[config.mk]
export PLATFORM = asap7
export DESIGN_NAME = mux_scan_n_flat
export DESIGN_NICKNAME = d
export VERILOG_FILES = /design/src/rtl/mux_scan_n_pkg.sv /design/src/rtl/mux_scan_n_if.sv /design/src/rtl/mux_scan_n_scan_seq.sv /design/src/rtl/mux_scan_n.sv /design/src/flat_wrapper.sv
export SDC_FILE = /design/constraint.sdc
export NUM_CORES = 1
export LEC_CHECK = 0
export ABC_AREA = 0
export CORE_AREA = 2 2 6.1 6.3
export CORNER = BC
export DETAILED_ROUTE_END_ITERATION = 8
export DIE_AREA = 0 0 8.1 8.3
export DONT_BUFFER_PORTS = 1
export PLACE_DENSITY = 0.66
export SLEW_MARGIN = 20
export SYNTH_ARGS = -nofsm -noshare
export SYNTH_HDL_FRONTEND = slang
export SYNTH_HIERARCHICAL = 1
export SYNTH_MINIMUM_KEEP_SIZE = 0
export SYNTH_SLANG_ARGS = --single-unit
[constraint.sdc]
# times in ps, capacitances in fF
create_clock -name clk -period 200 [get_ports clk]
set_input_delay 10 -clock clk [delete_from_list [all_inputs] [get_ports clk]]
set_output_delay 10 -clock clk [all_outputs]
set_load 1 [all_outputs]
[src/rtl/mux_scan_n_pkg.sv]
// mux_scan_n_pkg: shared definitions for the N-channel scanning multiplexer.
//   MODE_MANUAL / MODE_SCAN : encodings of the mode input
//   clog2()                 : constant ceil(log2(v)), never smaller than 1
package mux_scan_n_pkg;

    localparam logic MODE_MANUAL = 1'b0;
    localparam logic MODE_SCAN   = 1'b1;

    // Clamped to 1 so that a select or counter is always at least one bit wide.
    function automatic int unsigned clog2(input int unsigned v);
        int unsigned r;
        r = 0;
        for (int i = 0; i < 32; i++) begin
            if ((32'd1 << i) < v) r = i + 1;
        end
        return (r == 0) ? 1 : r;
    endfunction

endpackage

[src/rtl/mux_scan_n_if.sv]
// mux_scan_n_if: data, control and status bundle of mux_scan_n.
//   d       : flattened channel data, channel k at d[k*W +: W]
//   mode    : 0 manual, 1 scan
//   s_in    : manual channel select
//   en      : output update enable
//   hold    : freeze the scan sequencer (scan mode only)
//   y       : registered selected data
//   s       : channel currently selected
//   valid   : y holds d[s] sampled on a stable channel
//   wrap    : one-cycle pulse on the N-1 -> 0 scan step
//   sel_err : one-cycle pulse on an out-of-range manual select
// master: the side driving data/control; slave: the multiplexer.
interface mux_scan_n_if
    import mux_scan_n_pkg::*;
#(
    parameter int unsigned N  = 4,
    parameter int unsigned W  = 1,
    parameter int unsigned SW = clog2(N)
);
    logic [N*W-1:0] d;
    logic           mode;
    logic [SW-1:0]  s_in;
    logic           en;
    logic           hold;
    logic [W-1:0]   y;
    logic [SW-1:0]  s;
    logic           valid;
    logic           wrap;
    logic           sel_err;

    modport master (
        output d, mode, s_in, en, hold,
        input  y, s, valid, wrap, sel_err
    );

    modport slave (
        input  d, mode, s_in, en, hold,
        output y, s, valid, wrap, sel_err
    );
endinterface

[src/rtl/mux_scan_n_scan_seq.sv]
// mux_scan_n_scan_seq: channel sequencer of mux_scan_n.
//   clk, rst_n : clock, asynchronous active-low reset
//   mode       : 0 manual (channel from s_in), 1 scan (dwell counter drives channel)
//   s_in       : manual channel select
//   hold       : freezes dwell counter and channel in scan mode
//   s          : registered channel
//   chg        : s changes on the coming edge (combinational)
//   wrap       : registered pulse, scan stepped N-1 -> 0
//   sel_err    : registered pulse, manual select out of range
module mux_scan_n_scan_seq
    import mux_scan_n_pkg::*;
#(
    parameter int unsigned N     = 4,
    parameter int unsigned DWELL = 16,
    parameter int unsigned SW    = clog2(N)
) (
    input  logic          clk,
    input  logic          rst_n,
    input  logic          mode,
    input  logic [SW-1:0] s_in,
    input  logic          hold,
    output logic [SW-1:0] s,
    output logic          chg,
    output logic          wrap,
    output logic          sel_err
);
    localparam int unsigned CW = clog2(DWELL + 1);
    // One extra bit so the range check also works when N is a power of two.
    localparam logic [SW:0]   NumCh   = (SW + 1)'(N);
    localparam logic [SW-1:0] ChLast  = SW'(N - 1);
    localparam logic [CW-1:0] CntLast = CW'(DWELL - 1);

    logic [CW-1:0] cnt_q, cnt_d;
    logic [SW-1:0] s_q, s_d;
    logic          wrap_q, wrap_d;
    logic          err_q, err_d;

    always_comb begin
        s_d    = s_q;
        cnt_d  = '0;
        wrap_d = 1'b0;
        err_d  = 1'b0;
        if (mode == MODE_MANUAL) begin
            if ({1'b0, s_in} < NumCh) begin
                s_d = s_in;
            end else begin
                err_d = 1'b1;
            end
        end else begin
            cnt_d = cnt_q;
            if (!hold) begin
                if (cnt_q == CntLast) begin
                    cnt_d = '0;
                    if (s_q == ChLast) begin
                        s_d    = '0;
                        wrap_d = 1'b1;
                    end else begin
                        s_d = s_q + 1'b1;
                    end
                end else begin
                    cnt_d = cnt_q + 1'b1;
                end
            end
        end
    end

    always_ff @(posedge clk or negedge rst_n) begin
        if (!rst_n) begin
            cnt_q  <= '0;
            s_q    <= '0;
            wrap_q <= 1'b0;
            err_q  <= 1'b0;
        end else begin
            cnt_q  <= cnt_d;
            s_q    <= s_d;
            wrap_q <= wrap_d;
            err_q  <= err_d;
        end
    end

    assign s       = s_q;
    assign chg     = (s_d != s_q);
    assign wrap    = wrap_q;
    assign sel_err = err_q;

endmodule

[src/rtl/mux_scan_n.sv]
// mux_scan_n: N-channel, W-bit multiplexer with registered output and
// manual / scanning channel selection.
//   clk, rst_n : clock, asynchronous active-low reset
//   bus        : mux_scan_n_if slave (data, mode, select, enable, hold, status)
// Y is loaded from the channel registered before the edge, so a channel change
// shows up in Y one edge later; valid drops for that one edge.
module mux_scan_n
    import mux_scan_n_pkg::*;
#(
    parameter int unsigned N     = 4,
    parameter int unsigned W     = 1,
    parameter int unsigned DWELL = 16
) (
    input  logic         clk,
    input  logic         rst_n,
    mux_scan_n_if.slave  bus
);
    localparam int unsigned SW = clog2(N);

    logic [SW-1:0] s;
    logic          chg;
    logic [W-1:0]  sel_data;
    logic [W-1:0]  y_q;
    logic          valid_q;

    mux_scan_n_scan_seq #(
        .N     (N),
        .DWELL (DWELL),
        .SW    (SW)
    ) u_scan_seq (
        .clk     (clk),
        .rst_n   (rst_n),
        .mode    (bus.mode),
        .s_in    (bus.s_in),
        .hold    (bus.hold),
        .s       (s),
        .chg     (chg),
        .wrap    (bus.wrap),
        .sel_err (bus.sel_err)
    );

    // Compare-based mux: only channels 0..N-1 are ever addressed.
    always_comb begin
        sel_data = '0;
        for (int k = 0; k < N; k++) begin
            if (s == SW'(k)) sel_data = bus.d[k*W +: W];
        end
    end

    always_ff @(posedge clk or negedge rst_n) begin
        if (!rst_n) begin
            y_q     <= '0;
            valid_q <= 1'b0;
        end else if (bus.en) begin
            y_q     <= sel_data;
            valid_q <= !chg;
        end else begin
            valid_q <= 1'b0;
        end
    end

    assign bus.y     = y_q;
    assign bus.s     = s;
    assign bus.valid = valid_q;

endmodule

[src/flat_wrapper.sv]
// flat-port wrapper written by rule: the top's interface ports become plain ports
module mux_scan_n_flat import mux_scan_n_pkg::*;
#(
    parameter int unsigned N     = 4,
    parameter int unsigned W     = 1,
    parameter int unsigned DWELL = 16
)
  (clk, rst_n, bus_d, bus_mode, bus_s_in, bus_en, bus_hold, bus_y, bus_s, bus_valid, bus_wrap, bus_sel_err);
  mux_scan_n_if #(.N(N), .W(W), .SW((clog2(N)))) bus_i ();
  input  logic clk;
  input  logic rst_n;
  input wire logic [$bits(bus_i.d)-1:0] bus_d;
  input wire logic [$bits(bus_i.mode)-1:0] bus_mode;
  input wire logic [$bits(bus_i.s_in)-1:0] bus_s_in;
  input wire logic [$bits(bus_i.en)-1:0] bus_en;
  input wire logic [$bits(bus_i.hold)-1:0] bus_hold;
  output wire logic [$bits(bus_i.y)-1:0] bus_y;
  output wire logic [$bits(bus_i.s)-1:0] bus_s;
  output wire logic [$bits(bus_i.valid)-1:0] bus_valid;
  output wire logic [$bits(bus_i.wrap)-1:0] bus_wrap;
  output wire logic [$bits(bus_i.sel_err)-1:0] bus_sel_err;
  assign bus_i.d = bus_d;
  assign bus_i.mode = bus_mode;
  assign bus_i.s_in = bus_s_in;
  assign bus_i.en = bus_en;
  assign bus_i.hold = bus_hold;
  assign bus_y = bus_i.y;
  assign bus_s = bus_i.s;
  assign bus_valid = bus_i.valid;
  assign bus_wrap = bus_i.wrap;
  assign bus_sel_err = bus_i.sel_err;
  mux_scan_n #(.N(N), .W(W), .DWELL(DWELL)) u_core (.clk(clk), .rst_n(rst_n), .bus(bus_i));
endmodule
==> tab_implementation.tex, run 1 <==
\begin{tabular}{lr}
\hline
Metric & Value \\
\hline
\multicolumn{2}{l}{\textbf{Run status}} \\
\quad Result of the run & finished, final reports clean \\
\multicolumn{2}{l}{\textbf{Synth}} \\
\quad Post-synthesis instance area & 8.034 sq um \\
\quad Syn Area/Cell & 0.1362 sq um \\
\quad Most instantiated library cell after synthesis & INVx1 \\
\quad Cell types with the largest area share after synthesis & DFFASRHQNx1 (47\%), INVx1 (6.0\%), AND3x1 (5.4\%) \\
\quad Most area-hungry cell type in the Yosys netlist & DFFASRHQNx1 \\
\quad Total of flip-flops plus latches after synthesis & 10 \\
\quad Share of Yosys cell area claimed by the top area cell type & 0.4719 \\
\quad Synth warnings & 34 \\
\quad Async set or reset register ratio after synthesis & 1.000 \\
\quad Number of library cell types mapped by synthesis & 21 \\
\quad Gate count of the mapped netlist & 59 \\
\quad Register area share after synthesis & 0.4719 \\
\quad Commonest cells in the netlist & INVx1 (11), DFFASRHQNx1 (10), AND3x1 (5), AND2x2 (4), NAND2x1 (4) \\
\quad Most used flip-flop cell after synthesis & DFFASRHQNx1 \\
\multicolumn{2}{l}{\textbf{Clock tree}} \\
\quad Num CTS Buffers & 3 \\
\quad Clk Tree Root Cell & BUFx2 \\
\quad Clock tree from TritonCTS & done \\
\quad Maximum root-to-sink buffer count & 2 \\
\quad Number of levels in the clock H-tree & 1 \\
\quad Clock Pin Slew Worst Setup and Hold Paths & 14 ps \\
\quad CTS resizes & 0 \\
\quad Clock sink count & 10 \\
\quad Clock insertion delay at the later pin of the skew report & 29 ps \\
\multicolumn{2}{l}{\textbf{STA}} \\
\quad Total count of max-transition violations in the final report & 0 \\
\quad Setup repair after global routing missed its margin & false \\
\quad Period utilisation layout & 0.8800 \\
\quad Count of endpoints failing setup in the final report & 0 \\
\quad Maximum clock frequency & 5682 MHz \\
\quad Final hold vios & 0 \\
\quad Total negative slack & 0 ps \\
\quad Actual transition at the worst max-transition pin & 47.25 ps \\
\quad Relative max-transition margin & 0.8524 \\
\quad Final clock skew & 1.275 ps \\
\quad Final min period & 176.0 ps \\
\quad Setup WS post-layout & 24.01 ps \\
\multicolumn{2}{l}{\textbf{Global route}} \\
\quad Overall overflow remaining after global route & 0 \\
\quad Total routing usage reported by global routing & 0.02961 \\
\quad Via count of the first global-routing pass & 547 \\
\quad Global-route wire length before repair & 250 um \\
\quad Maximum number of pins on one net before global-route repair & 11 \\
\multicolumn{2}{l}{\textbf{Place}} \\
\quad PortBufs & 0 \\
\quad Worst setup slack after placement & 35.18 ps \\
\quad Half-perimeter wire length of the detailed placement result & 112.5 um \\
\quad Weighted congestion reported at the end of routability-driven placement & 0.4814 \\
\multicolumn{2}{l}{\textbf{Floorplan}} \\
\quad Die boundary height & 8.300 um \\
\quad Number of placement rows & 15 \\
\quad DIE WIDTH & 8.100 um \\
\quad Die outline area & 67.23 sq um \\
\quad Number of top-level pins & 17 \\
\quad Initial core utilization & 0.4964 \\
\quad Area of the placeable core & 16.18 sq um \\
\multicolumn{2}{l}{\textbf{Job}} \\
\quad MaxCap Viol Count & 0 \\
\multicolumn{2}{l}{\textbf{Worst setup path}} \\
\quad Start-to-end type of the worst setup path & reg -> reg \\
\quad Launching element of the worst setup path & u\_core/u\_scan\_seq/cnt\_q[0] \\
\quad Crit path launch type & flop \\
\quad Critical-path maximum fanout & 5 \\
\quad Data arrival time of the worst path & 202 ps \\
\quad Nature of the critical path endpoint & flop \\
\quad CP Data Required Time & 226 ps \\
\quad Beginning of the worst register-to-register path & u\_core/u\_scan\_seq/cnt\_q[0] \\
\multicolumn{2}{l}{\textbf{Detailed routing}} \\
\quad Violation count after the first detailed-route iteration & 5 \\
\quad Antenna Nets Post-Route & 0 \\
\quad Number of iterations in the first detailed-routing pass & 2 \\
\quad Via count & 524 \\
\quad Total Routed Length & 142 um \\
\quad Detailed-route vias per instance & 4.679 \\
\quad DRC violation count after routing & 0 \\
\quad Wire per inst & 1.268 um \\
\multicolumn{2}{l}{\textbf{Pwr}} \\
\quad Power density over cell area & 15730 mW/mm\^{}2 \\
\quad Leakage component of the power & 4.629 nW \\
\quad Worst supply voltage drop on vdd & 3.252 mV \\
\multicolumn{2}{l}{\textbf{Final layout}} \\
\quad Synth-to-layout area growth & 30.12\% \\
\quad Number of diodes & 0 \\
\quad Count of nets after finishing & 94 \\
\quad Share of final-layout standard cells stronger than drive strength 1 & 0.3659 \\
\multicolumn{2}{l}{\textbf{Hold path}} \\
\quad Kind of path behind the tightest hold check & in -> async \\
\hline
\end{tabular}
## critical path: stages, from the launching register on
cell         delay (ps)
DFFASRHQNx1          52
OR5x1                44
OR3x1                30
AND3x1               16
AO21x2               17
BUFx2                13
## cell families (layout without fill, tap and decap cells)
kind of cell | Yosys count | in the layout | synth area share
AO/OA/AOI/OAI | 8 | 8 | 0.1180
XOR/XNOR | 4 | 4 | 0.08167
buffers and inverters | 13 | 28 | 0.07804
flip-flops | 10 | 10 | 0.4719
other | 3 | 11 | 0.01633
AND/OR/NAND/NOR | 21 | 21 | 0.2341
## metrics by stage
| stage | power, mW | hold slack, ps | utilization | instance area [sq um] | instances |
|---|---|---|---|---|---|
| detailed placement | 0.08774 | -6.549 | 0.5631 | 9.113 | 95 |
| global route | 0.1708 | 0.2689 | 0.6459 | 10.45 | 112 |
| finish | 0.1645 | 1.285 | 0.6459 | 10.45 | 112 |
| floorplan | 0.08741 | -6.904 | - | 8.384 | 67 |
| global placement | 0.08766 | -6.599 | 0.5631 | 9.113 | 95 |
| CTS | 0.1652 | 1.249 | 0.6459 | 10.45 | 112 |
## cell type report
type	count	area [sq um]
inverter	11	0.4811
timing repair buffer	13	0.9477
fill	79	5.730
tap	30	0.8748
sequential	10	3.791
clock buffer	4	0.3937
tie	11	0.4811
multi-input combinational	33	3.485
## worst paths after layout
path | endpoint | slack [ps] | cells past startpoint
worst max-delay path | u_core/u_scan_seq/s[0] | 24 | 5
worst min-delay path | u_core/u_scan_seq/s[0] | 1 | 3
worst max register to register | u_core/u_scan_seq/s[0] | 24 | 5
worst min register to register | u_core/u_scan_seq/cnt_q[1] | 51 | 2
max in group asynchronous | u_core/bus.y | 188 | 3
min in group clk | u_core/u_scan_seq/cnt_q[1] | 2 | 3
## state kept, by name, indices dropped and copies added, names as in the netlist
register and count:
u_core/u_scan_seq/wrap 1, u_core/bus.y 1, u_core/u_scan_seq/s 2, u_core/u_scan_seq/cnt_q 5, u_core/bus.valid 1
## placed cells by master (no fill, tap or decap)
cell | Yosys | layout
XNOR2x1 | 1 | 1
OR5x1 | 1 | 1
NOR2x1 | 2 | 2
BUFx2 | 2 | 16
OAI21x1 | 2 | 2
OR3x1 | 3 | 3
OA21x2 | 1 | 1
AOI211x1 | 1 | 1
OR2x2 | 1 | 1
XOR2x2 | 1 | 1
DFFASRHQNx1 | 10 | 10
OA211x2 | 2 | 2
AND4x1 | 1 | 1
AO21x2 | 2 | 2
TIEHIx1 | 2 | 10
TIELOx1 | 1 | 1
XNOR2x2 | 2 | 2
AND2x2 | 4 | 4
BUFx8 | 0 | 1
AND3x1 | 5 | 5
INVx1 | 11 | 11
NAND2x1 | 4 | 4
## power by group
part | switching [mW] | internal [mW]
combinational | 0.0162 | 0.0192
sequential | 0.00387 | 0.0562
clock | 0.0265 | 0.0424
## metal layers
metal	vias up	part of all wire	global-route usage	wire length [um]
M5	0	0.077	0.01867	11
M6	0	0	0	0
M2	258	0.30	0.05181	42
M1	218	-	-	-
M4	12	0.17	0.02340	24
M3	36	0.44	0.05339	62
M7	-	0	0	0
## timing repair
item / in CTS / in global routing
hold buffers: 13 / 0
setup buffers: 0 / 0
hold endpoints to repair: 20 / 0
(Power assumes the default switching activity.)
==> inputs of run 2 (changes only) <==
Settings changed: CTS_BUF_LIST from default to BUFx4_ASAP7_75t_R, SLEW_MARGIN 20 to 10.
==> tab_implementation.tex, run 2 (synthesis results as in run 1) <==
\begin{tabular}{lr}
\hline
Metric & Value \\
\hline
\multicolumn{2}{l}{\textbf{STA}} \\
\quad Total negative slack & 0 ps \\
\quad Maximum clock frequency & 5684 MHz \\
\quad Count of endpoints failing setup in the final report & 0 \\
\quad Period utilisation layout & 0.8797 \\
\quad Setup repair after global routing missed its margin & false \\
\quad Actual transition at the worst max-transition pin & 48.33 ps \\
\quad Final min period & 175.9 ps \\
\quad Relative max-transition margin & 0.8490 \\
\quad Final clock skew & 1.144 ps \\
\quad Final hold vios & 0 \\
\quad Total count of max-transition violations in the final report & 0 \\
\multicolumn{2}{l}{\textbf{Final layout}} \\
\quad Post-Layout Cell Count & 116 \\
\quad Most frequent standard cell in the layout excluding fill and tap cells & BUFx2 \\
\quad Count of nets after finishing & 98 \\
\quad Most used cells in the layout excluding fill and tap cells & BUFx2 (17), INVx1 (11), DFFASRHQNx1 (10), TIEHIx1 (10), AND3x1 (5) \\
\quad Share of final-layout standard cells stronger than drive strength 1 & 0.3953 \\
\quad Register ranked first by flip-flop count & u\_core/u\_scan\_seq/cnt\_q \\
\quad Synth-to-layout area growth & 33.39\% \\
\quad Number of diodes & 0 \\
\quad Number of flip-flops under the largest register name & 5 \\
\multicolumn{2}{l}{\textbf{Hold path}} \\
\quad Min-Delay Endpoint & u\_core/u\_scan\_seq/s[0] \\
\quad Worst hold path cell count & 3 \\
\quad Worst hold path startpoint & bus\_s\_in[0] \\
\quad Kind of path behind the tightest hold check & in -> reg \\
\multicolumn{2}{l}{\textbf{Clock tree}} \\
\quad Clock Pin Slew Worst Setup and Hold Paths & 12 ps \\
\quad Num CTS Buffers & 3 \\
\quad Clock sink count & 10 \\
\quad Number of levels in the clock H-tree & 1 \\
\quad Maximum root-to-sink buffer count & 2 \\
\quad Clock insertion delay at the later pin of the skew report & 36 ps \\
\quad CTS resizes & 0 \\
\quad Number of setup buffers added after CTS & 0 \\
\quad Clk Tree Root Cell & BUFx4 \\
\quad Clock tree from TritonCTS & done \\
\quad CTS Hold Buffers Added & 17 \\
\multicolumn{2}{l}{\textbf{Detailed routing}} \\
\quad Detailed-route vias per instance & 4.707 \\
\quad Wire length on M2 & 45 um \\
\quad Violation count after the first detailed-route iteration & 4 \\
\quad Wire per inst & 1.241 um \\
\quad Number of iterations in the first detailed-routing pass & 2 \\
\quad Antenna Nets Post-Route & 0 \\
\quad Routed wire length on M4 & 22 um \\
\quad Via count & 546 \\
\quad DRC violation count after routing & 0 \\
\quad Total Routed Length & 144 um \\
\quad Wire length on M3 & 64 um \\
\multicolumn{2}{l}{\textbf{Global route}} \\
\quad M3 GRT Util & 0.05385 \\
\quad Most Used Layer, Global Route & M3 \\
\quad Global-route wire length before repair & 245 um \\
\quad Overall overflow remaining after global route & 0 \\
\quad Total routing usage reported by global routing & 0.02866 \\
\quad Global-route track usage on M4 & 0.01980 \\
\quad Via count of the first global-routing pass & 556 \\
\quad M2 track utilization from global routing & 0.05181 \\
\quad Maximum number of pins on one net before global-route repair & 11 \\
\multicolumn{2}{l}{\textbf{Worst setup path}} \\
\quad Launching element of the worst setup path & u\_core/u\_scan\_seq/cnt\_q[0] \\
\quad Destination of the worst register-to-register timing path & u\_core/u\_scan\_seq/s[0] \\
\quad Depth of the worst register-to-register path & 5 \\
\quad Nature of the critical path endpoint & flop \\
\quad Delay of the slowest critical-path stage & 51 ps \\
\quad Crit path launch type & flop \\
\quad Largest delay share family, worst path & simple AND/OR/NAND/NOR gates \\
\quad Series of cell instances along the critical path & OR5x1 > OR3x1 > AND3x1 > AO21x2 > BUFx2 \\
\quad Critical-path maximum fanout & 5 \\
\quad Start-to-end type of the worst setup path & reg -> reg \\
\quad Beginning of the worst register-to-register path & u\_core/u\_scan\_seq/cnt\_q[0] \\
\quad CP Data Required Time & 232 ps \\
\quad Critical-path top delay cell & DFFASRHQNx1 \\
\quad Crit path buf inv count & 1 \\
\quad R2R Setup Slk & 24 ps \\
\quad Data arrival time of the worst path & 208 ps \\
\multicolumn{2}{l}{\textbf{Floorplan}} \\
\quad Die outline area & 67.23 sq um \\
\quad Area of the placeable core & 16.18 sq um \\
\quad Initial core utilization & 0.4964 \\
\quad Number of top-level pins & 17 \\
\quad Die boundary height & 8.300 um \\
\quad Number of placement rows & 15 \\
\quad DIE WIDTH & 8.100 um \\
\multicolumn{2}{l}{\textbf{Pwr}} \\
\quad Power density over cell area & 15250 mW/mm\^{}2 \\
\quad Worst supply voltage drop on vdd & 3.371 mV \\
\quad Leakage component of the power & 4.800 nW \\
\multicolumn{2}{l}{\textbf{Place}} \\
\quad Half-perimeter wire length of the detailed placement result & 112.5 um \\
\quad Number of cells in the design after placement & 95 \\
\quad Weighted congestion reported at the end of routability-driven placement & 0.4814 \\
\quad PortBufs & 0 \\
\multicolumn{2}{l}{\textbf{Run status}} \\
\quad Result of the run & finished, final reports clean \\
\multicolumn{2}{l}{\textbf{Job}} \\
\quad MaxCap Viol Count & 0 \\
\hline
\end{tabular}
[run 2: metrics by stage]
step / hold slack (ps) / cell area, sq um / power (mW) / worst slack (ps) / util
2_1_floorplan: -6.904 / 8.384 / 0.08741 / 40.36 / -
3_3_place_gp: -6.599 / 9.113 / 0.08766 / 37.54 / 0.5631
3_5_place_dp: -6.549 / 9.113 / 0.08774 / 35.18 / 0.5631
4_1_cts: 1.215 / 10.72 / 0.1639 / 24.69 / 0.6622
5_1_grt: 1.072 / 10.72 / 0.1689 / 20.43 / 0.6622
6_report: 1.668 / 10.72 / 0.1634 / 24.06 / 0.6622
[run 2: worst min-delay path: stages]
cell    delay [ps]
BUFx2           11
AO21x2          16
BUFx2           12
[run 2: per-layer routing]
| metal | up-vias | part of all wire |
|---|---|---|
| M4 | 15 | 0.15 |
| M7 | - | 0 |
| M5 | 0 | 0.076 |
| M6 | 0 | 0 |
| M3 | 33 | 0.44 |
| M2 | 272 | 0.31 |
| M1 | 226 | - |
[run 2: worst max-delay path by stage]
stage                     cells past startpoint                     end  slack (ps)
final                                         5  u_core/u_scan_seq/s[0]          24
after global routing                          5  u_core/u_scan_seq/s[0]          20
after CTS                                     5  u_core/u_scan_seq/s[0]          25
after detailed placement                      4  u_core/u_scan_seq/s[1]          35
after global placement                        4  u_core/u_scan_seq/s[1]          38
after floorplan                               4  u_core/u_scan_seq/s[1]          40
[run 2: area by class of cell]
type | count | area, sq um
fill | 80 | 5.468
sequential | 10 | 3.791
multi-input combinational | 33 | 3.485
timing repair buffer | 17 | 1.239
tap | 30 | 0.8748
inverter | 11 | 0.4811
tie | 11 | 0.4811
clock buffer | 3 | 0.3062
clock inverter | 1 | 0.05832
[run 2: where the power goes]
part / switching, mW / internal, mW / leakage [nW]
sequential: 0.00387 / 0.0564 / 1.08
combinational: 0.0170 / 0.0211 / 3.46
clock: 0.0278 / 0.0373 / 0.261
total: 0.0487 / 0.115 / 4.80
==> inputs of run 3 (changes only) <==
Settings changed: CELL_PAD_IN_SITES_DETAIL_PLACEMENT from default to 1, CELL_PAD_IN_SITES_GLOBAL_PLACEMENT from default to 2, CORE_AREA 2 2 6.1 6.3 to 2 2 6.6 6.8, DIE_AREA 0 0 8.1 8.3 to 0 0 8.6 8.8, PLACE_DENSITY 0.66 to default, PLACE_DENSITY_LB_ADDON from default to 0.1.
==> tab_implementation.tex, run 3 (synthesis results as in run 1) <==
\begin{tabular}{lr}
\hline
Metric & Value \\
\hline
\multicolumn{2}{l}{\textbf{STA}} \\
\quad Setup WS post-layout & 26.44 ps \\
\quad Final min period & 173.6 ps \\
\quad Actual transition at the worst max-transition pin & 47.86 ps \\
\quad Setup repair after global routing missed its margin & false \\
\quad Maximum clock frequency & 5762 MHz \\
\quad Period utilisation layout & 0.8678 \\
\quad Relative max-transition margin & 0.8504 \\
\quad Total negative slack & 0 ps \\
\quad Count of endpoints failing setup in the final report & 0 \\
\quad Total count of max-transition violations in the final report & 0 \\
\quad Final clock skew & 0.8882 ps \\
\quad Final hold vios & 0 \\
\multicolumn{2}{l}{\textbf{Worst setup path}} \\
\quad Nature of the critical path endpoint & flop \\
\quad Crit path buf inv count & 1 \\
\quad Delay of the slowest critical-path stage & 51 ps \\
\quad Critical-path maximum fanout & 5 \\
\quad Critical-path top delay cell & DFFASRHQNx1 \\
\quad Series of cell instances along the critical path & OR5x1 > OR3x1 > AND3x1 > AO21x2 > BUFx2 \\
\quad Crit path launch type & flop \\
\quad Data arrival time of the worst path & 206 ps \\
\quad CP Data Required Time & 232 ps \\
\quad Largest delay share family, worst path & simple AND/OR/NAND/NOR gates \\
\quad Start-to-end type of the worst setup path & reg -> reg \\
\multicolumn{2}{l}{\textbf{Floorplan}} \\
\quad Number of placement rows & 17 \\
\quad DIE WIDTH & 8.600 um \\
\quad Number of top-level pins & 17 \\
\quad Die outline area & 75.68 sq um \\
\quad Initial core utilization & 0.3859 \\
\quad Area of the placeable core & 20.82 sq um \\
\quad Die boundary height & 8.800 um \\
\multicolumn{2}{l}{\textbf{Clock tree}} \\
\quad Clock tree from TritonCTS & done \\
\quad Number of levels in the clock H-tree & 1 \\
\quad CTS resizes & 0 \\
\quad Clock insertion delay at the later pin of the skew report & 35 ps \\
\quad Number of setup buffers added after CTS & 0 \\
\quad Clock Pin Slew Worst Setup and Hold Paths & 11 ps \\
\quad Clk Tree Root Cell & BUFx4 \\
\quad Clock sink count & 10 \\
\quad Num CTS Buffers & 3 \\
\quad Maximum root-to-sink buffer count & 2 \\
\multicolumn{2}{l}{\textbf{Place}} \\
\quad PortBufs & 0 \\
\quad Total placed instance area & 9.229 sq um \\
\quad Weighted congestion reported at the end of routability-driven placement & 0.5075 \\
\quad Worst setup slack after placement & 35.16 ps \\
\quad Half-perimeter wire length of the detailed placement result & 121.5 um \\
\multicolumn{2}{l}{\textbf{Job}} \\
\quad MaxCap Viol Count & 0 \\
\multicolumn{2}{l}{\textbf{Final layout}} \\
\quad Most frequent standard cell in the layout excluding fill and tap cells & BUFx2 \\
\quad Most used cells in the layout excluding fill and tap cells & BUFx2 (15), INVx1 (11), DFFASRHQNx1 (10), TIEHIx1 (10), AND3x1 (5) \\
\quad Post-route cell area & 10.63 sq um \\
\quad Register ranked first by flip-flop count & u\_core/u\_scan\_seq/cnt\_q \\
\quad Number of diodes & 0 \\
\quad Number of flip-flops under the largest register name & 5 \\
\quad Count of nets after finishing & 96 \\
\quad Share of final-layout standard cells stronger than drive strength 1 & 0.3735 \\
\quad Synth-to-layout area growth & 32.30\% \\
\multicolumn{2}{l}{\textbf{Detailed routing}} \\
\quad Wire per inst & 1.325 um \\
\quad Antenna Nets Post-Route & 0 \\
\quad Via count & 550 \\
\quad Total Routed Length & 155 um \\
\quad DRC violation count after routing & 0 \\
\quad Violation count after the first detailed-route iteration & 11 \\
\quad Detailed-route vias per instance & 4.701 \\
\quad Number of iterations in the first detailed-routing pass & 3 \\
\multicolumn{2}{l}{\textbf{Run status}} \\
\quad Result of the run & finished, final reports clean \\
\multicolumn{2}{l}{\textbf{Pwr}} \\
\quad Worst supply voltage drop on vdd & 3.776 mV \\
\quad Power density over cell area & 14790 mW/mm\^{}2 \\
\quad Leakage component of the power & 4.651 nW \\
\multicolumn{2}{l}{\textbf{Global route}} \\
\quad Via count of the first global-routing pass & 593 \\
\quad Maximum number of pins on one net before global-route repair & 11 \\
\quad Total routing usage reported by global routing & 0.02697 \\
\quad Global-route wire length before repair & 255 um \\
\quad Overall overflow remaining after global route & 0 \\
\multicolumn{2}{l}{\textbf{Hold path}} \\
\quad Kind of path behind the tightest hold check & in -> reg \\
\hline
\end{tabular}
## run 3: cell types whose count changed in the layout (fill, tap and decap cells not counted), sizes merged
cell,delta
BUF,-2
INV,-1
## run 3: cell type report
class	count	area [sq um]
timing repair buffer	15	1.094
tie	11	0.4811
multi-input combinational	33	3.485
sequential	10	3.791
tap	34	0.9914
clock buffer	3	0.3062
fill	163	10.19
inverter	11	0.4811
## run 3: stage by stage
step                      std cells  utilization  hold WS [ps]  power [mW]
after floorplan                  67            -        -6.904     0.08741
after global placement           99       0.4433        -6.607     0.08796
after detailed placement         99       0.4433        -6.587     0.08798
after CTS                       117       0.5105        0.9475      0.1579
after global routing            117       0.5105         1.194      0.1628
final                           117       0.5105        0.8817      0.1572
## run 3: final timing paths
kind | from | end | slack (ps) | cells after the start
setup / recovery | u_core/u_scan_seq/cnt_q[0] | u_core/u_scan_seq/s[0] | 26 | 5
hold / removal | bus_mode | u_core/bus.valid | 0.9 | 4
setup reg to reg | u_core/u_scan_seq/cnt_q[0] | u_core/u_scan_seq/s[0] | 26 | 5
hold reg to reg | u_core/u_scan_seq/cnt_q[3] | u_core/u_scan_seq/cnt_q[3] | 49 | 2
max in group asynchronous | rst_n | u_core/bus.valid | 181 | 4
min in group asynchronous | rst_n | u_core/u_scan_seq/cnt_q[3] | 8 | 4
## run 3: power by group
group,internal [mW],switching [mW],leakage [nW]
combinational,0.0203,0.0167,3.35
clock,0.0358,0.0240,0.228
sequential,0.0564,0.00386,1.08
## run 3: worst reg2reg max path, stage delays in order (launching register included)
cell,delay (ps)
DFFASRHQNx1,51
OR5x1,44
OR3x1,30
AND3x1,16
AO21x2,17
BUFx2,13
## run 3: routing by layer
metal  routed length (um)  track usage
M7                      0            0
M2                     55      0.04562
M3                     62      0.04719
M6                      0            0
M4                     21      0.02324
M5                     16      0.01861
## run 3: what timing repair did
| action | 4_1_cts | 5_1_grt |
|---|---|---|
| setup endpoints to repair | 0 | 0 |
| hold endpoints to repair | 20 | 0 |
| hold buffers | 15 | 0 |
